**src/rtl/cpu16_pkg.sv**
```systemverilog
// Shared CPU16 definitions: instruction width, opcode map, fetch state and
// buffer entry types, and the legal-opcode check used by fetch and control.
package cpu16_pkg;

  localparam int unsigned INSTR_W = 16;

  localparam logic [3:0] OP_LOGIC = 4'b0000;
  localparam logic [3:0] OP_ARITH = 4'b0001;
  localparam logic [3:0] OP_SHIFT = 4'b0010;
  localparam logic [3:0] OP_ADDI  = 4'b1001;
  localparam logic [3:0] OP_SUBI  = 4'b1010;
  localparam logic [3:0] OP_SLTI  = 4'b1011;
  localparam logic [3:0] OP_LW    = 4'b1100;
  localparam logic [3:0] OP_SW    = 4'b1101;
  localparam logic [3:0] OP_BEQ   = 4'b1111;

  typedef enum logic [1:0] {
    IDLE,
    RUN,
    FLUSH
  } fetch_state_e;

  typedef struct packed {
    logic [INSTR_W-1:0] instr;
    logic [INSTR_W-1:0] pc;
  } fetch_entry_t;

  function automatic logic isLegalOp(input logic [3:0] op);
    case (op)
      OP_LOGIC, OP_ARITH, OP_SHIFT,
      OP_ADDI, OP_SUBI, OP_SLTI,
      OP_LW, OP_SW, OP_BEQ: return 1'b1;
      default:              return 1'b0;
    endcase
  endfunction

endpackage

```
**src/rtl/instr_fetch_unit_fetch_buffer.sv**
```systemverilog
// Small circular FIFO of {instr, pc} entries with synchronous clear; the head
// entry is read straight from the storage registers.
module fetch_buffer
  import cpu16_pkg::*;
#(
  parameter int unsigned BUF_DEPTH = 2
) (
  input  logic                           Clock,
  input  logic                           Reset,
  input  logic                           Clear,
  input  logic                           Push,
  input  logic                           Pop,
  input  fetch_entry_t                   WrData,
  output fetch_entry_t                   RdData,
  output logic                           Empty,
  output logic                           Full,
  output logic [$clog2(BUF_DEPTH+1)-1:0] Count
);

  localparam int unsigned PTR_W = (BUF_DEPTH > 1) ? $clog2(BUF_DEPTH) : 1;
  localparam int unsigned CNT_W = $clog2(BUF_DEPTH + 1);

  fetch_entry_t     slots [BUF_DEPTH];
  logic [PTR_W-1:0] wrPtr;
  logic [PTR_W-1:0] rdPtr;
  logic             doPush;
  logic             doPop;

  function automatic logic [PTR_W-1:0] nextPtr(input logic [PTR_W-1:0] ptr);
    return (ptr == PTR_W'(BUF_DEPTH - 1)) ? '0 : ptr + PTR_W'(1);
  endfunction

  assign Empty  = (Count == '0);
  assign Full   = (Count == CNT_W'(BUF_DEPTH));
  assign doPop  = Pop && !Empty;
  assign doPush = Push && (!Full || doPop);
  assign RdData = slots[rdPtr];

  always_ff @(posedge Clock) begin
    if (Reset) begin
      wrPtr <= '0;
      rdPtr <= '0;
      Count <= '0;
      for (int unsigned i = 0; i < BUF_DEPTH; i++) slots[i] <= '0;
    end else if (Clear) begin
      wrPtr <= '0;
      rdPtr <= '0;
      Count <= '0;
    end else begin
      if (doPush) begin
        slots[wrPtr] <= WrData;
        wrPtr        <= nextPtr(wrPtr);
      end
      if (doPop) rdPtr <= nextPtr(rdPtr);
      case ({doPush, doPop})
        2'b10:   Count <= Count + CNT_W'(1);
        2'b01:   Count <= Count - CNT_W'(1);
        default: Count <= Count;
      endcase
    end
  end

endmodule

```
**src/rtl/instr_fetch_unit.sv**
```systemverilog
// CPU16 instruction fetch front end: credit-limited in-order requests to
// instruction memory, buffered responses, redirect flush and decode of opcode.
module instr_fetch_unit
  import cpu16_pkg::*;
#(
  parameter logic [15:0] RESET_PC  = 16'h0000,
  parameter int unsigned BUF_DEPTH = 2
) (
  input  logic        Clock,
  input  logic        Reset,
  output logic        ImemReqValid,
  input  logic        ImemReqReady,
  output logic [15:0] ImemReqAddr,
  input  logic        ImemRspValid,
  input  logic [15:0] ImemRspData,
  input  logic        Stall,
  input  logic        Redirect,
  input  logic [15:0] RedirectPC,
  output logic        InstrValid,
  output logic [15:0] Instr,
  output logic [15:0] InstrPC,
  output logic [3:0]  Opcode,
  output logic        IllegalOp
);

  localparam int unsigned CNT_W    = $clog2(BUF_DEPTH + 1);
  localparam logic [15:0] START_PC = RESET_PC & 16'hFFFE;

  fetch_state_e      state;
  logic [15:0]       pc;
  logic [CNT_W-1:0]  dropCnt;

  fetch_entry_t      bufHead;
  fetch_entry_t      tagHead;
  fetch_entry_t      tagEntry;
  fetch_entry_t      pushEntry;
  logic              bufEmpty;
  logic              bufFull;
  logic              tagEmpty;
  logic              tagFull;
  logic [CNT_W-1:0]  bufCount;
  logic [CNT_W-1:0]  tagCount;

  logic              creditOk;
  logic              reqFire;
  logic              rspFire;
  logic              keepRsp;
  logic              popHead;
  logic              flushBuf;
  logic [CNT_W-1:0]  outAfter;
  logic [15:0]       redirectTarget;

  // The tag FIFO is pushed per accepted request and popped per response, so
  // its occupancy is the outstanding count in every state.
  assign creditOk       = (32'(tagCount) + 32'(bufCount)) < BUF_DEPTH;
  assign ImemReqValid   = (state == RUN) && creditOk && !Redirect && !tagFull;
  assign ImemReqAddr    = pc;
  assign reqFire        = ImemReqValid && ImemReqReady;
  assign rspFire        = ImemRspValid && !tagEmpty && (state != IDLE);
  assign keepRsp        = rspFire && (state == RUN) && !Redirect && !bufFull;
  assign popHead        = !bufEmpty && !Stall && !Redirect;
  assign flushBuf       = Redirect && (state != IDLE);
  assign outAfter       = tagCount - CNT_W'(rspFire);
  assign redirectTarget = RedirectPC & 16'hFFFE;

  assign tagEntry = '{instr: '0, pc: pc};

  always_comb begin
    pushEntry       = tagHead;
    pushEntry.instr = ImemRspData;
  end

  fetch_buffer #(
    .BUF_DEPTH (BUF_DEPTH)
  ) u_tagFifo (
    .Clock  (Clock),
    .Reset  (Reset),
    .Clear  (1'b0),
    .Push   (reqFire),
    .Pop    (rspFire),
    .WrData (tagEntry),
    .RdData (tagHead),
    .Empty  (tagEmpty),
    .Full   (tagFull),
    .Count  (tagCount)
  );

  fetch_buffer #(
    .BUF_DEPTH (BUF_DEPTH)
  ) u_instrBuf (
    .Clock  (Clock),
    .Reset  (Reset),
    .Clear  (flushBuf),
    .Push   (keepRsp),
    .Pop    (popHead),
    .WrData (pushEntry),
    .RdData (bufHead),
    .Empty  (bufEmpty),
    .Full   (bufFull),
    .Count  (bufCount)
  );

  assign InstrValid = !bufEmpty;
  assign Instr      = bufHead.instr;
  assign InstrPC    = bufHead.pc;
  assign Opcode     = bufHead.instr[15:12];
  assign IllegalOp  = InstrValid && !isLegalOp(bufHead.instr[15:12]);

  always_ff @(posedge Clock) begin
    if (Reset) begin
      state   <= IDLE;
      pc      <= START_PC;
      dropCnt <= '0;
    end else begin
      unique case (state)
        IDLE: state <= RUN;
        RUN, FLUSH: begin
          if (Redirect) begin
            pc      <= redirectTarget;
            dropCnt <= outAfter;
            state   <= (outAfter != '0) ? FLUSH : RUN;
          end else if (state == RUN) begin
            if (reqFire) pc <= pc + 16'd2;
          end else if (dropCnt == '0) begin
            state <= RUN;
          end else if (rspFire) begin
            dropCnt <= dropCnt - CNT_W'(1);
            if (dropCnt == CNT_W'(1)) state <= RUN;
          end
        end
        default: state <= IDLE;
      endcase
    end
  end

endmodule

```
**config.mk**
```make
export PLATFORM = asap7
export DESIGN_NAME = instr_fetch_unit
export DESIGN_NICKNAME = d
export VERILOG_FILES = /design/src/rtl/cpu16_pkg.sv /design/src/rtl/instr_fetch_unit_fetch_buffer.sv /design/src/rtl/instr_fetch_unit.sv
export SDC_FILE = /design/constraint.sdc
export NUM_CORES = 1
export LEC_CHECK = 0
export BUFFER_PORTS_ARGS = -buffer_cell BUFx2_ASAP7_75t_R
export CAP_MARGIN = 25
export CORE_ASPECT_RATIO = 0.7
export CORE_MARGIN = 1
export CORE_UTILIZATION = 50
export CORNER = TC
export DETAILED_ROUTE_END_ITERATION = 16
export GPL_TIMING_DRIVEN = 0
export PLACE_DENSITY = 0.82
export RECOVER_POWER = 100
export SYNTH_ARGS = -nofsm -noshare
export SYNTH_HDL_FRONTEND = slang
export SYNTH_SLANG_ARGS = --single-unit
```
**constraint.sdc**
```tcl
# times in ps, capacitances in fF
create_clock -name Clock -period 310 [get_ports Clock]
set_clock_uncertainty 10 [all_clocks]
set_input_delay 77.5 -clock Clock [delete_from_list [all_inputs] [get_ports Clock]]
set_output_delay 77.5 -clock Clock [all_outputs]
set_load 5 [all_outputs]
```
==> out/metrics.cfg, run 1 <==
[power_and_ir_drop]
leakage_nw = 111.3
power_density_mw_per_mm2 = 11610
power_w = 0.001205
vdd_drop_max_mv = 5.424

[drt]
wl_per_cell_um = 2.227
vias = 6428
viasPerCell = 7.414
drc = 0
drt_wl_total_mm = 1.931
drtIter0Drc = 152
first_pass_iters = 4
ant_nets = 0

[grt]
grt_max_degree = 17
grt_use_total_pct = 10.36
overflow = 0
grt_pass1_wl_mm = 3.003
grt_pass1_vias = 5902

[clock_network]
clockBufferDepth = 2
path_clk_slew_ps = 16
cts_tree = done
cts_sinks = 121
holdBufCountCts = 0
htreeDepth = 4
root_buffer = BUFx4
cts-buffers-inserted = 17
insertion_delay_ps = 83

[sta]
max_freq_mhz = 2500
min_period_over_period_pct = 129.0
setup_slack_ps = -89.99
finalSetupViolCount = 81
fin_crit_ps = 400.0
hold_viol = 0
slew_violations = 0
relSlewSlack_pct = 72.48
grt_setup_unrepaired = true
worstMarginPinSlew_ps = 88.06

[layout]
drive_gt1_share_pct = 40.05
utilization_pct = 63.62
layout.nets = 814
design_area_um2 = 103.8
final_cell_count_no_fill = 867
fillers = 728
n_antenna_cell = 0
synthToLayoutAreaGrowth_pct = 22.84
final_cell_mix = 116 x DFFHQNx1, 82 x BUFx2, 69 x BUFx3
final_common_cell = DFFHQNx1

[floorplanning]
die_area_um2 = 225.9
fp-row-count = 39
die_w_um = 17.54
core_um2 = 163.2
die-height_um = 12.88
io_pins = 93
start_util_pct = 51.79

[yosys]
yosysTopAreaCell = DFFHQNx1
synth_seq_cells = 121
synth_cell_types = 34
seq_area_frac_synth_pct = 41.75
avgSynthCellArea_um2 = 0.1312
ys_top_cells_by_area = DFFHQNx1 42%, AO21x1 6.1%, OAI21x1 5.4%
synth_cells = 644
netlist_area_um2 = 84.52
synth.top_cell.area_share_pct = 41.75
yosysWarnings = 1

[flow_run]
drv.max_cap_violation_count = 0

[placement]
place_inst = 811
place_hpwl_mm = 1.377
placed_area_um2 = 93.57
gp_congestion = 0.5633
port_buffers = 88

[setup_path]
path_max_fanout = 6
arrival_ps = 312
r2r_cells = 8
worstSetupStartpointType = register
worstPathRequired_ps = 223
path_class = reg -> out
cp-end-kind = output pin

[status]
violations = setup timing
outcome = finished with violations

[min_path]
min_path_type = in -> reg
holdPathStages = 2

==> where the power goes <==
part	switching (W)	leakage [nW]	internal, W	total (W)
clock network	0.000229	8.73	0.000348	0.000577
registers	0.00000815	26.8	0.000478	0.000486
logic	0.0000800	75.8	0.0000621	0.000142
==> layout make-up <==
cell class,instances,area (um2),share of cell area [%]
clock buffer,21,4.753,4.578
timing repair buffer,118,10.12,9.746
tap,78,2.274,2.191
tie,2,0.08748,0.08426
clock inverter,11,1.604,1.545
multi-input combinational,398,41.64,40.11
inverter,63,2.843,2.738
sequential,121,35.36,34.05
buffer,55,5.147,4.957
==> critical path, cell delays in order, from the launching register on <==
cell and delay (ps):
DFFHQNx1 53, BUFx6f 25, AND2x4 19, AO21x1 27
INVx2 15, NOR2x1 13, AO21x1 22, OA211x2 32
BUFx6f 21
==> cell families after synthesis <==
group	after synthesis	share of synthesized area [%]
DFF	121	41.75
other	1	0.05175
xor gates and xnor gates	9	1.708
and+or+nand+nor	180	19.46
buffers and inverters	124	8.936
AOI/OAI and AO/OA	209	28.10
==> worst paths after layout <==
path                            slack (ps)                                start                                    end
worst max-delay path                   -90                             register                              IllegalOp
worst min-delay path                     5                       ImemRspData[7]  u_instrBuf.slots[0][23]$_SDFFCE_PN0P_
worst max register to register         -20     u_instrBuf.Count[0]$_SDFFE_PP0P_    u_tagFifo.slots[0][1]$_SDFFCE_PN0P_
worst min register to register          42  u_tagFifo.slots[0][5]$_SDFFCE_PN0P_    u_tagFifo.slots[0][5]$_SDFFCE_PN0P_
==> layer usage <==
metal  global-route usage (%)  vias to the layer above  routed length [um]
M5                      1.976                        0                  37
M1                          -                     2467                   -
M3                      18.77                      524                 884
M2                      26.29                     3381                 725
M4                      3.728                       56                 284
M7                          0                        -                   0
M6                          0                        0                   0
==> state kept, by name, indices dropped and copies added, names as in the netlist, 2 cells and up, named ones only <==
register and count:
ImemReqAddr 15, dropCnt 2, state 2, u_instrBuf.Count 2
u_instrBuf.slots 62, u_tagFifo.Count 2, u_tagFifo.slots 30
==> stage by stage <==
stage	setup TNS, ps	worst slack, ps	hold slack (ps)
2_1_floorplan	-0.9839	-0.9839	39.87
3_3_place_gp	-1061	-20.18	41.24
3_5_place_dp	-1226	-24.15	41.97
4_1_cts	-1843	-90.22	4.280
5_1_grt	-3435	-100.8	1.194
6_report	-2452	-89.99	4.919
==> cell usage after synthesis <==
cell type,count
AOI21x1,22
XNOR2x2,7
NAND2x1,32
OR2x2,6
AOI221x1,1
BUFx3,8
OA221x2,1
AO21x1,59
OAI21x1,39
AND4x1,6
NOR2x2,1
NOR3x1,1
OR5x1,4
OA211x2,8
INVx1,62
BUFx6f,3
TIELOx1,1
OAI22x1,31
AND3x1,21
AOI211x1,2
NOR2x1,9
XOR2x2,2
OA21x2,26
OR4x2,1
AND2x2,48
AO32x1,3
AND5x2,1
DFFHQNx1,121
AO22x1,17
OR3x1,43
OR4x1,5
INVx2,1
AND5x1,2
BUFx2,50
==> repair_timing <==
action / CTS / global route
setup endpoints to repair: 103 / 110
setup buffers: 22 / 5
gates cloned: 2 / 1
gates resized for setup: 82 / 22
pin swaps: 4 / 4
Power figures use the tool's default switching activity.
==> inputs of run 2 (changes only) <==
- clock period: 310 -> 320 ps (I/O delays scaled with it)
==> out/metrics.cfg, run 2 (synthesis gave the netlist of run 1 again) <==
[floorplanning]
die_area_um2 = 225.9  ; unchanged
die_w_um = 17.54  ; unchanged
start_util_pct = 51.79  ; unchanged
io_pins = 93  ; unchanged
core_um2 = 163.2  ; unchanged
die-height_um = 12.88  ; unchanged
fp-row-count = 39  ; unchanged

[grt]
grt_use_total_pct = 10.12  ; was 10.36%
grt_pass1_wl_mm = 2.952  ; was 3.003 mm
overflow = 0  ; unchanged
grt_max_degree = 17  ; unchanged
grt_pass1_vias = 6014  ; was 5902

[setup_path]
cp-end-kind = output pin  ; unchanged
path_max_fanout = 9  ; was 6
arrival_ps = 311  ; was 312 ps
worstSetupStartpointType = register  ; unchanged
path_class = reg -> out  ; unchanged
worstPathRequired_ps = 230  ; was 223 ps

[placement]
gp_congestion = 0.5559  ; was 0.5633
port_buffers = 88  ; unchanged
place_hpwl_mm = 1.369  ; was 1.377 mm

[layout]
multi_input_area_um2 = 41.89  ; was 41.64 um2
final_common_cell = DFFHQNx1  ; unchanged
fillers = 729  ; was 728
largest_reg_flops = 62  ; unchanged
ff_latch_area_um2 = 35.34  ; was 35.36 um2
synthToLayoutAreaGrowth_pct = 25.44  ; was 22.84%
drive_gt1_share_pct = 40.50  ; was 40.05%
layout.nets = 820  ; was 814
utilization_pct = 64.97  ; was 63.62%
final_cell_mix = 117 x DFFHQNx1, 95 x BUFx2, 59 x INVx1  ; was 116 x DFFHQNx1, 82 x BUFx2, 69 x BUFx3
top_register = u_instrBuf.slots  ; unchanged
n_antenna_cell = 0  ; unchanged

[status]
outcome = finished with violations  ; unchanged
violations = setup timing  ; unchanged

[clock_network]
root_buffer = BUFx4  ; unchanged
cts_tree = done  ; unchanged
holdBufCountCts = 0  ; unchanged
insertion_delay_ps = 84  ; was 83 ps
cts-buffers-inserted = 17  ; unchanged
clockBufferDepth = 2  ; unchanged
htreeDepth = 4  ; unchanged
cts_sinks = 121  ; unchanged
path_clk_slew_ps = 16  ; about the same

[sta]
relSlewSlack_pct = 77.22  ; was 72.48%
max_freq_mhz = 2491
min_period_over_period_pct = 125.4
fin_crit_ps = 401.4
slew_violations = 0  ; unchanged
setup_slack_ps = -81.43  ; was -89.99 ps
hold_viol = 0  ; unchanged
finalSetupViolCount = 79  ; was 81
worstMarginPinSlew_ps = 72.91  ; was 88.06 ps
finalSetupTns_ps = -2552  ; was -2452 ps
grt_setup_unrepaired = true  ; unchanged

[power_and_ir_drop]
p_int_w = 0.0008588  ; was 0.0008878 W
p_sw_w = 0.0003041  ; was 0.0003174 W
power_density_mw_per_mm2 = 10970  ; was 11610 mW/mm2
seqPwrFrac_pct = 40.5  ; was 40.3%
clkPwrFrac_pct = 47.8  ; was 47.9%
p_comb_share_pct = 11.7  ; was 11.8%
swShare_pct = 26.15  ; was 26.33%
vdd_drop_max_mv = 5.511  ; was 5.424 mV
leakage_nw = 118.6  ; was 111.3 nW

[drt]
wl_per_cell_um = 2.194  ; was 2.227 um
drt_wl_total_mm = 1.915  ; was 1.931 mm
drtIter0Drc = 109  ; was 152
viasPerCell = 7.507  ; was 7.414
ant_nets = 0  ; unchanged
first_pass_iters = 4  ; unchanged
drc = 0  ; unchanged
vias = 6554  ; was 6428

[min_path]
min_path_type = in -> reg  ; unchanged

[flow_run]
drv.max_cap_violation_count = 0  ; unchanged

[run 2: changes by cell type in the layout (fill, tap and decap cells not counted), sizes merged]
cell  delta
BUF      +6
[run 2: repair_timing]
item | in CTS | in global routing
resized for setup | 90 | 48
endpoints found under the setup margin | 73 | 106
setup buffers | 13 | 17
gates cloned | 2 | 1
pin swaps | 4 | 6
[run 2: area by class of cell]
type                       instances  share of cell area [%]
clock buffer                      21                   4.483
buffer                            59                   5.336
tap                               78                   2.145
tie                                2                 0.08251
sequential                       121                   33.33
inverter                          63                   2.695
timing repair buffer             120                   10.92
clock inverter                    11                   1.499
multi-input combinational        398                   39.51
[run 2: final timing paths]
check                                          end                                start  slack (ps)  cells after the start
max reg2reg   u_tagFifo.slots[1][15]$_SDFFCE_PN0P_     u_instrBuf.Count[0]$_SDFFE_PP0P_         -22                      9
max                                      IllegalOp                             register         -81                      8
min reg2reg    u_tagFifo.slots[0][1]$_SDFFCE_PN0P_  u_tagFifo.slots[0][1]$_SDFFCE_PN0P_          42                      1
min          u_instrBuf.slots[0][23]$_SDFFCE_PN0P_                       ImemRspData[7]           7                      2
[run 2: layer usage]
layer,vias to the layer above,GRT usage (%),wire (um)
M7,-,0,0
M6,0,0,0
M5,0,2.617,44
M4,64,3.080,242
M3,493,18.43,878
M2,3518,25.53,749
M1,2479,-,-
[run 2: worst max-delay path, stage by stage, from the launching register on]
cell	delay, ps
DFFHQNx1	54
BUFx6f	23
INVx4	15
AO21x1	31
INVx2	15
NOR2x1	11
AO21x1	23
OA211x2	33
BUFx6f	21
[run 2: power groups by stage]
stage                     sequential [W]  clock [W]  combinational, W
after floorplan                 0.000485          0         0.0000974
after global placement          0.000487          0          0.000123
after detailed placement        0.000487          0          0.000124
after CTS                       0.000472   0.000556          0.000132
after global routing            0.000471   0.000570          0.000141
final                           0.000471   0.000556          0.000136
[run 2: metrics by stage]
stage | std cells | cell area [um2] | total power (W) | hold slack (ps) | worst slack (ps)
after floorplan | 645 | 84.86 | 0.0005825 | 39.87 | -2.330
after global placement | 811 | 93.55 | 0.0006093 | 41.31 | -20.60
after detailed placement | 811 | 93.55 | 0.0006113 | 41.39 | -23.55
after CTS | 856 | 103.3 | 0.001160 | 6.522 | -78.94
after global routing | 873 | 106.0 | 0.001182 | 5.025 | -92.14
final | 873 | 106.0 | 0.001163 | 7.339 | -81.43
==> inputs of run 3 (changes only) <==
- REMOVE_ABC_BUFFERS: unset -> 1
==> out/metrics.cfg, run 3 (synthesis gave the netlist of run 1 again) <==
[grt]
grt_pass1_vias = 5857  ; was 6014
grt_use_total_pct = 9.826  ; was 10.12%
grt_pass1_wl_mm = 2.834  ; was 2.952 mm
busiest_layer = M2  ; unchanged
use_m3_pct = 18.97  ; was 18.43%
overflow = 0  ; unchanged
grt_max_degree = 50  ; was 17
grt_use_m2_pct = 22.60  ; was 25.53%
grtUsagem4_pct = 3.833  ; was 3.080%

[power_and_ir_drop]
p_int_w = 0.0008094  ; was 0.0008588 W
power_density_mw_per_mm2 = 10450  ; was 10970 mW/mm2
p_sw_w = 0.0002657  ; was 0.0003041 W
p_comb_share_pct = 11.3  ; was 11.7%
leakage_nw = 116.6  ; was 118.6 nW
vdd_drop_max_mv = 5.571  ; was 5.511 mV
clkPwrFrac_pct = 44.3  ; was 47.8%
seqPwrFrac_pct = 44.5  ; was 40.5%
swShare_pct = 24.72  ; was 26.15%

[placement]
port_buffers = 89  ; was 88
dpl_worst_slack_ps = -244.6  ; was -23.55 ps
gp_congestion = 0.5507  ; was 0.5559
place_hpwl_mm = 1.190  ; was 1.369 mm
placed_area_um2 = 89.23  ; was 93.55 um2

[drt]
viasPerCell = 7.786  ; was 7.507
vias = 6486  ; was 6554
drc = 0  ; unchanged
drt_wl_total_mm = 1.992  ; was 1.915 mm
drtIter0Drc = 126  ; was 109
ant_nets = 0  ; unchanged
wl_per_cell_um = 2.391  ; was 2.194 um
first_pass_iters = 4  ; unchanged

[setup_path]
path_max_fanout = 6  ; was 9
critPathBufInv = 3  ; was 4
slowest_stage = DFFHQNx2  ; was DFFHQNx1
path_class = reg -> out  ; unchanged
max_stage_delay_ps = 67  ; was 54 ps
worstSetupStartpointType = register  ; unchanged
crit_chain = BUFx12f > BUFx6f > AND2x4 > AO21x1 > AO21x1 > OA211x2 > BUFx6f  ; was BUFx6f > INVx4 > AO21x1 > INVx2 > NOR2x1 > AO21x1 > OA211x2 > BUFx6f
cp_top_family = compound AO/OA/AOI/OAI gates  ; unchanged
arrival_ps = 326  ; was 311 ps
worstPathRequired_ps = 230  ; about the same
cp-end-kind = output pin  ; unchanged

[clock_network]
htreeDepth = 4  ; unchanged
clockBufferDepth = 2  ; unchanged
holdBufCountCts = 0  ; unchanged
insertion_delay_ps = 83  ; was 84 ps
cts_tree = done  ; unchanged
cts-buffers-inserted = 17  ; unchanged
cts_sinks = 121  ; unchanged
root_buffer = BUFx4  ; unchanged
path_clk_slew_ps = 14  ; was 16 ps

[layout]
final_cell_mix = 112 x DFFHQNx1, 58 x INVx1, 56 x AO21x1, 56 x BUFx2  ; was 117 x DFFHQNx1, 95 x BUFx2, 59 x INVx1
layout.nets = 781  ; was 820
synthToLayoutAreaGrowth_pct = 21.70  ; was 25.44%
largest_reg_flops = 62  ; unchanged
fillers = 729  ; unchanged
final_common_cell = DFFHQNx1  ; unchanged
drive_gt1_share_pct = 39.47  ; was 40.50%
design_area_um2 = 102.9  ; was 106.0 um2
n_antenna_cell = 0  ; unchanged
top_register = u_instrBuf.slots  ; unchanged
utilization_pct = 63.03  ; was 64.97%

[floorplanning]
die-height_um = 12.88  ; unchanged
die_w_um = 17.54  ; unchanged
fp-row-count = 39  ; unchanged
die_area_um2 = 225.9  ; unchanged
io_pins = 93  ; unchanged
start_util_pct = 51.79  ; unchanged
core_um2 = 163.2  ; unchanged

[flow_run]
drv.max_cap_violation_count = 0  ; unchanged

[min_path]
min_path_type = in -> reg  ; unchanged

[sta]
worstMarginPinSlew_ps = 176.0  ; was 72.91 ps
slew_violations = 0  ; unchanged
hold_viol = 0  ; unchanged
finalSetupTns_ps = -3445  ; was -2552 ps
max_freq_mhz = 2403  ; was 2491 MHz
grt_setup_unrepaired = true  ; unchanged
min_period_over_period_pct = 130.0  ; was 125.4%
fin_crit_ps = 416.1  ; was 401.4 ps
relSlewSlack_pct = 44.99  ; was 77.22%
finalSetupViolCount = 87  ; was 79
setup_slack_ps = -96.07  ; was -81.43 ps

[status]
outcome = finished with violations  ; unchanged
violations = setup timing  ; unchanged

-- run 3: changes by cell type in the layout (fill, tap and decap cells not counted), moves of 4 or more --
| cell | change |
|---|---|
| DFFHQNx1 | -5 |
| INVx6 | -4 |
| DFFHQNx2 | +5 |
| BUFx2 | -39 |
-- run 3: final timing paths --
kind,from,to,slack (ps),cells past startpoint
worst max-delay path,register,IllegalOp,-96,7
worst min-delay path,ImemRspData[7],u_instrBuf.slots[0][23]$_SDFFCE_PN0P_,8,2
worst max register to register,u_instrBuf.Count[0]$_SDFFE_PP0P_,u_instrBuf.slots[1][22]$_SDFFCE_PN0P_,-38,7
worst min register to register,u_tagFifo.slots[0][2]$_SDFFCE_PN0P_,u_tagFifo.slots[0][2]$_SDFFCE_PN0P_,42,1
-- run 3: worst register-to-register path: stages (launching register included) --
cell,delay [ps]
DFFHQNx2,70
BUFx3,30
BUFx3,20
AND2x2,19
OR5x1,83
BUFx4,65
AND3x1,30
AO21x1,23
-- run 3: timing repair --
| action | 4_1_cts | 5_1_grt |
|---|---|---|
| gates resized for setup | 63 | 103 |
| cloned | 2 | 2 |
| setup buffers | 11 | 35 |
| pin swaps | 7 | 6 |
| setup endpoints to repair | 148 | 57 |
-- run 3: routing by layer --
metal	vias to the layer above	wire, um
M1	2403	-
M2	3482	697
M3	502	976
M4	99	235
M5	0	82
M6	0	0
M7	-	0
-- run 3: per-stage QoR --
step	total power, W	hold slack [ps]	std cells
2_1_floorplan	0.0005674	40.19	584
3_3_place_gp	0.0005966	41.34	751
3_5_place_dp	0.0005991	42.08	754
4_1_cts	0.001065	6.043	798
5_1_grt	0.001094	4.295	833
6_report	0.001075	8.486	833
-- run 3: layout make-up --
type,instances,area [um2],area share [%]
clock buffer,27,4.622,4.493
clock inverter,4,0.3499,0.3402
inverter,63,3.047,2.962
multi-input combinational,399,42.18,41.01
sequential,121,35.41,34.43
tap,78,2.274,2.211
tie,2,0.08748,0.08505
timing repair buffer,139,14.89,14.47
-- run 3: power groups by stage --
| stage | Sequential (W) | Clock, W | Combinational [W] |
|---|---|---|---|
| 6_report | 0.000478 | 0.000476 | 0.000121 |
| 2_1_floorplan | 0.000491 | 0 | 0.0000768 |
| 3_5_place_dp | 0.000493 | 0 | 0.000106 |
| 4_1_cts | 0.000479 | 0.000474 | 0.000111 |
| 5_1_grt | 0.000478 | 0.000491 | 0.000125 |
| 3_3_place_gp | 0.000493 | 0 | 0.000104 |
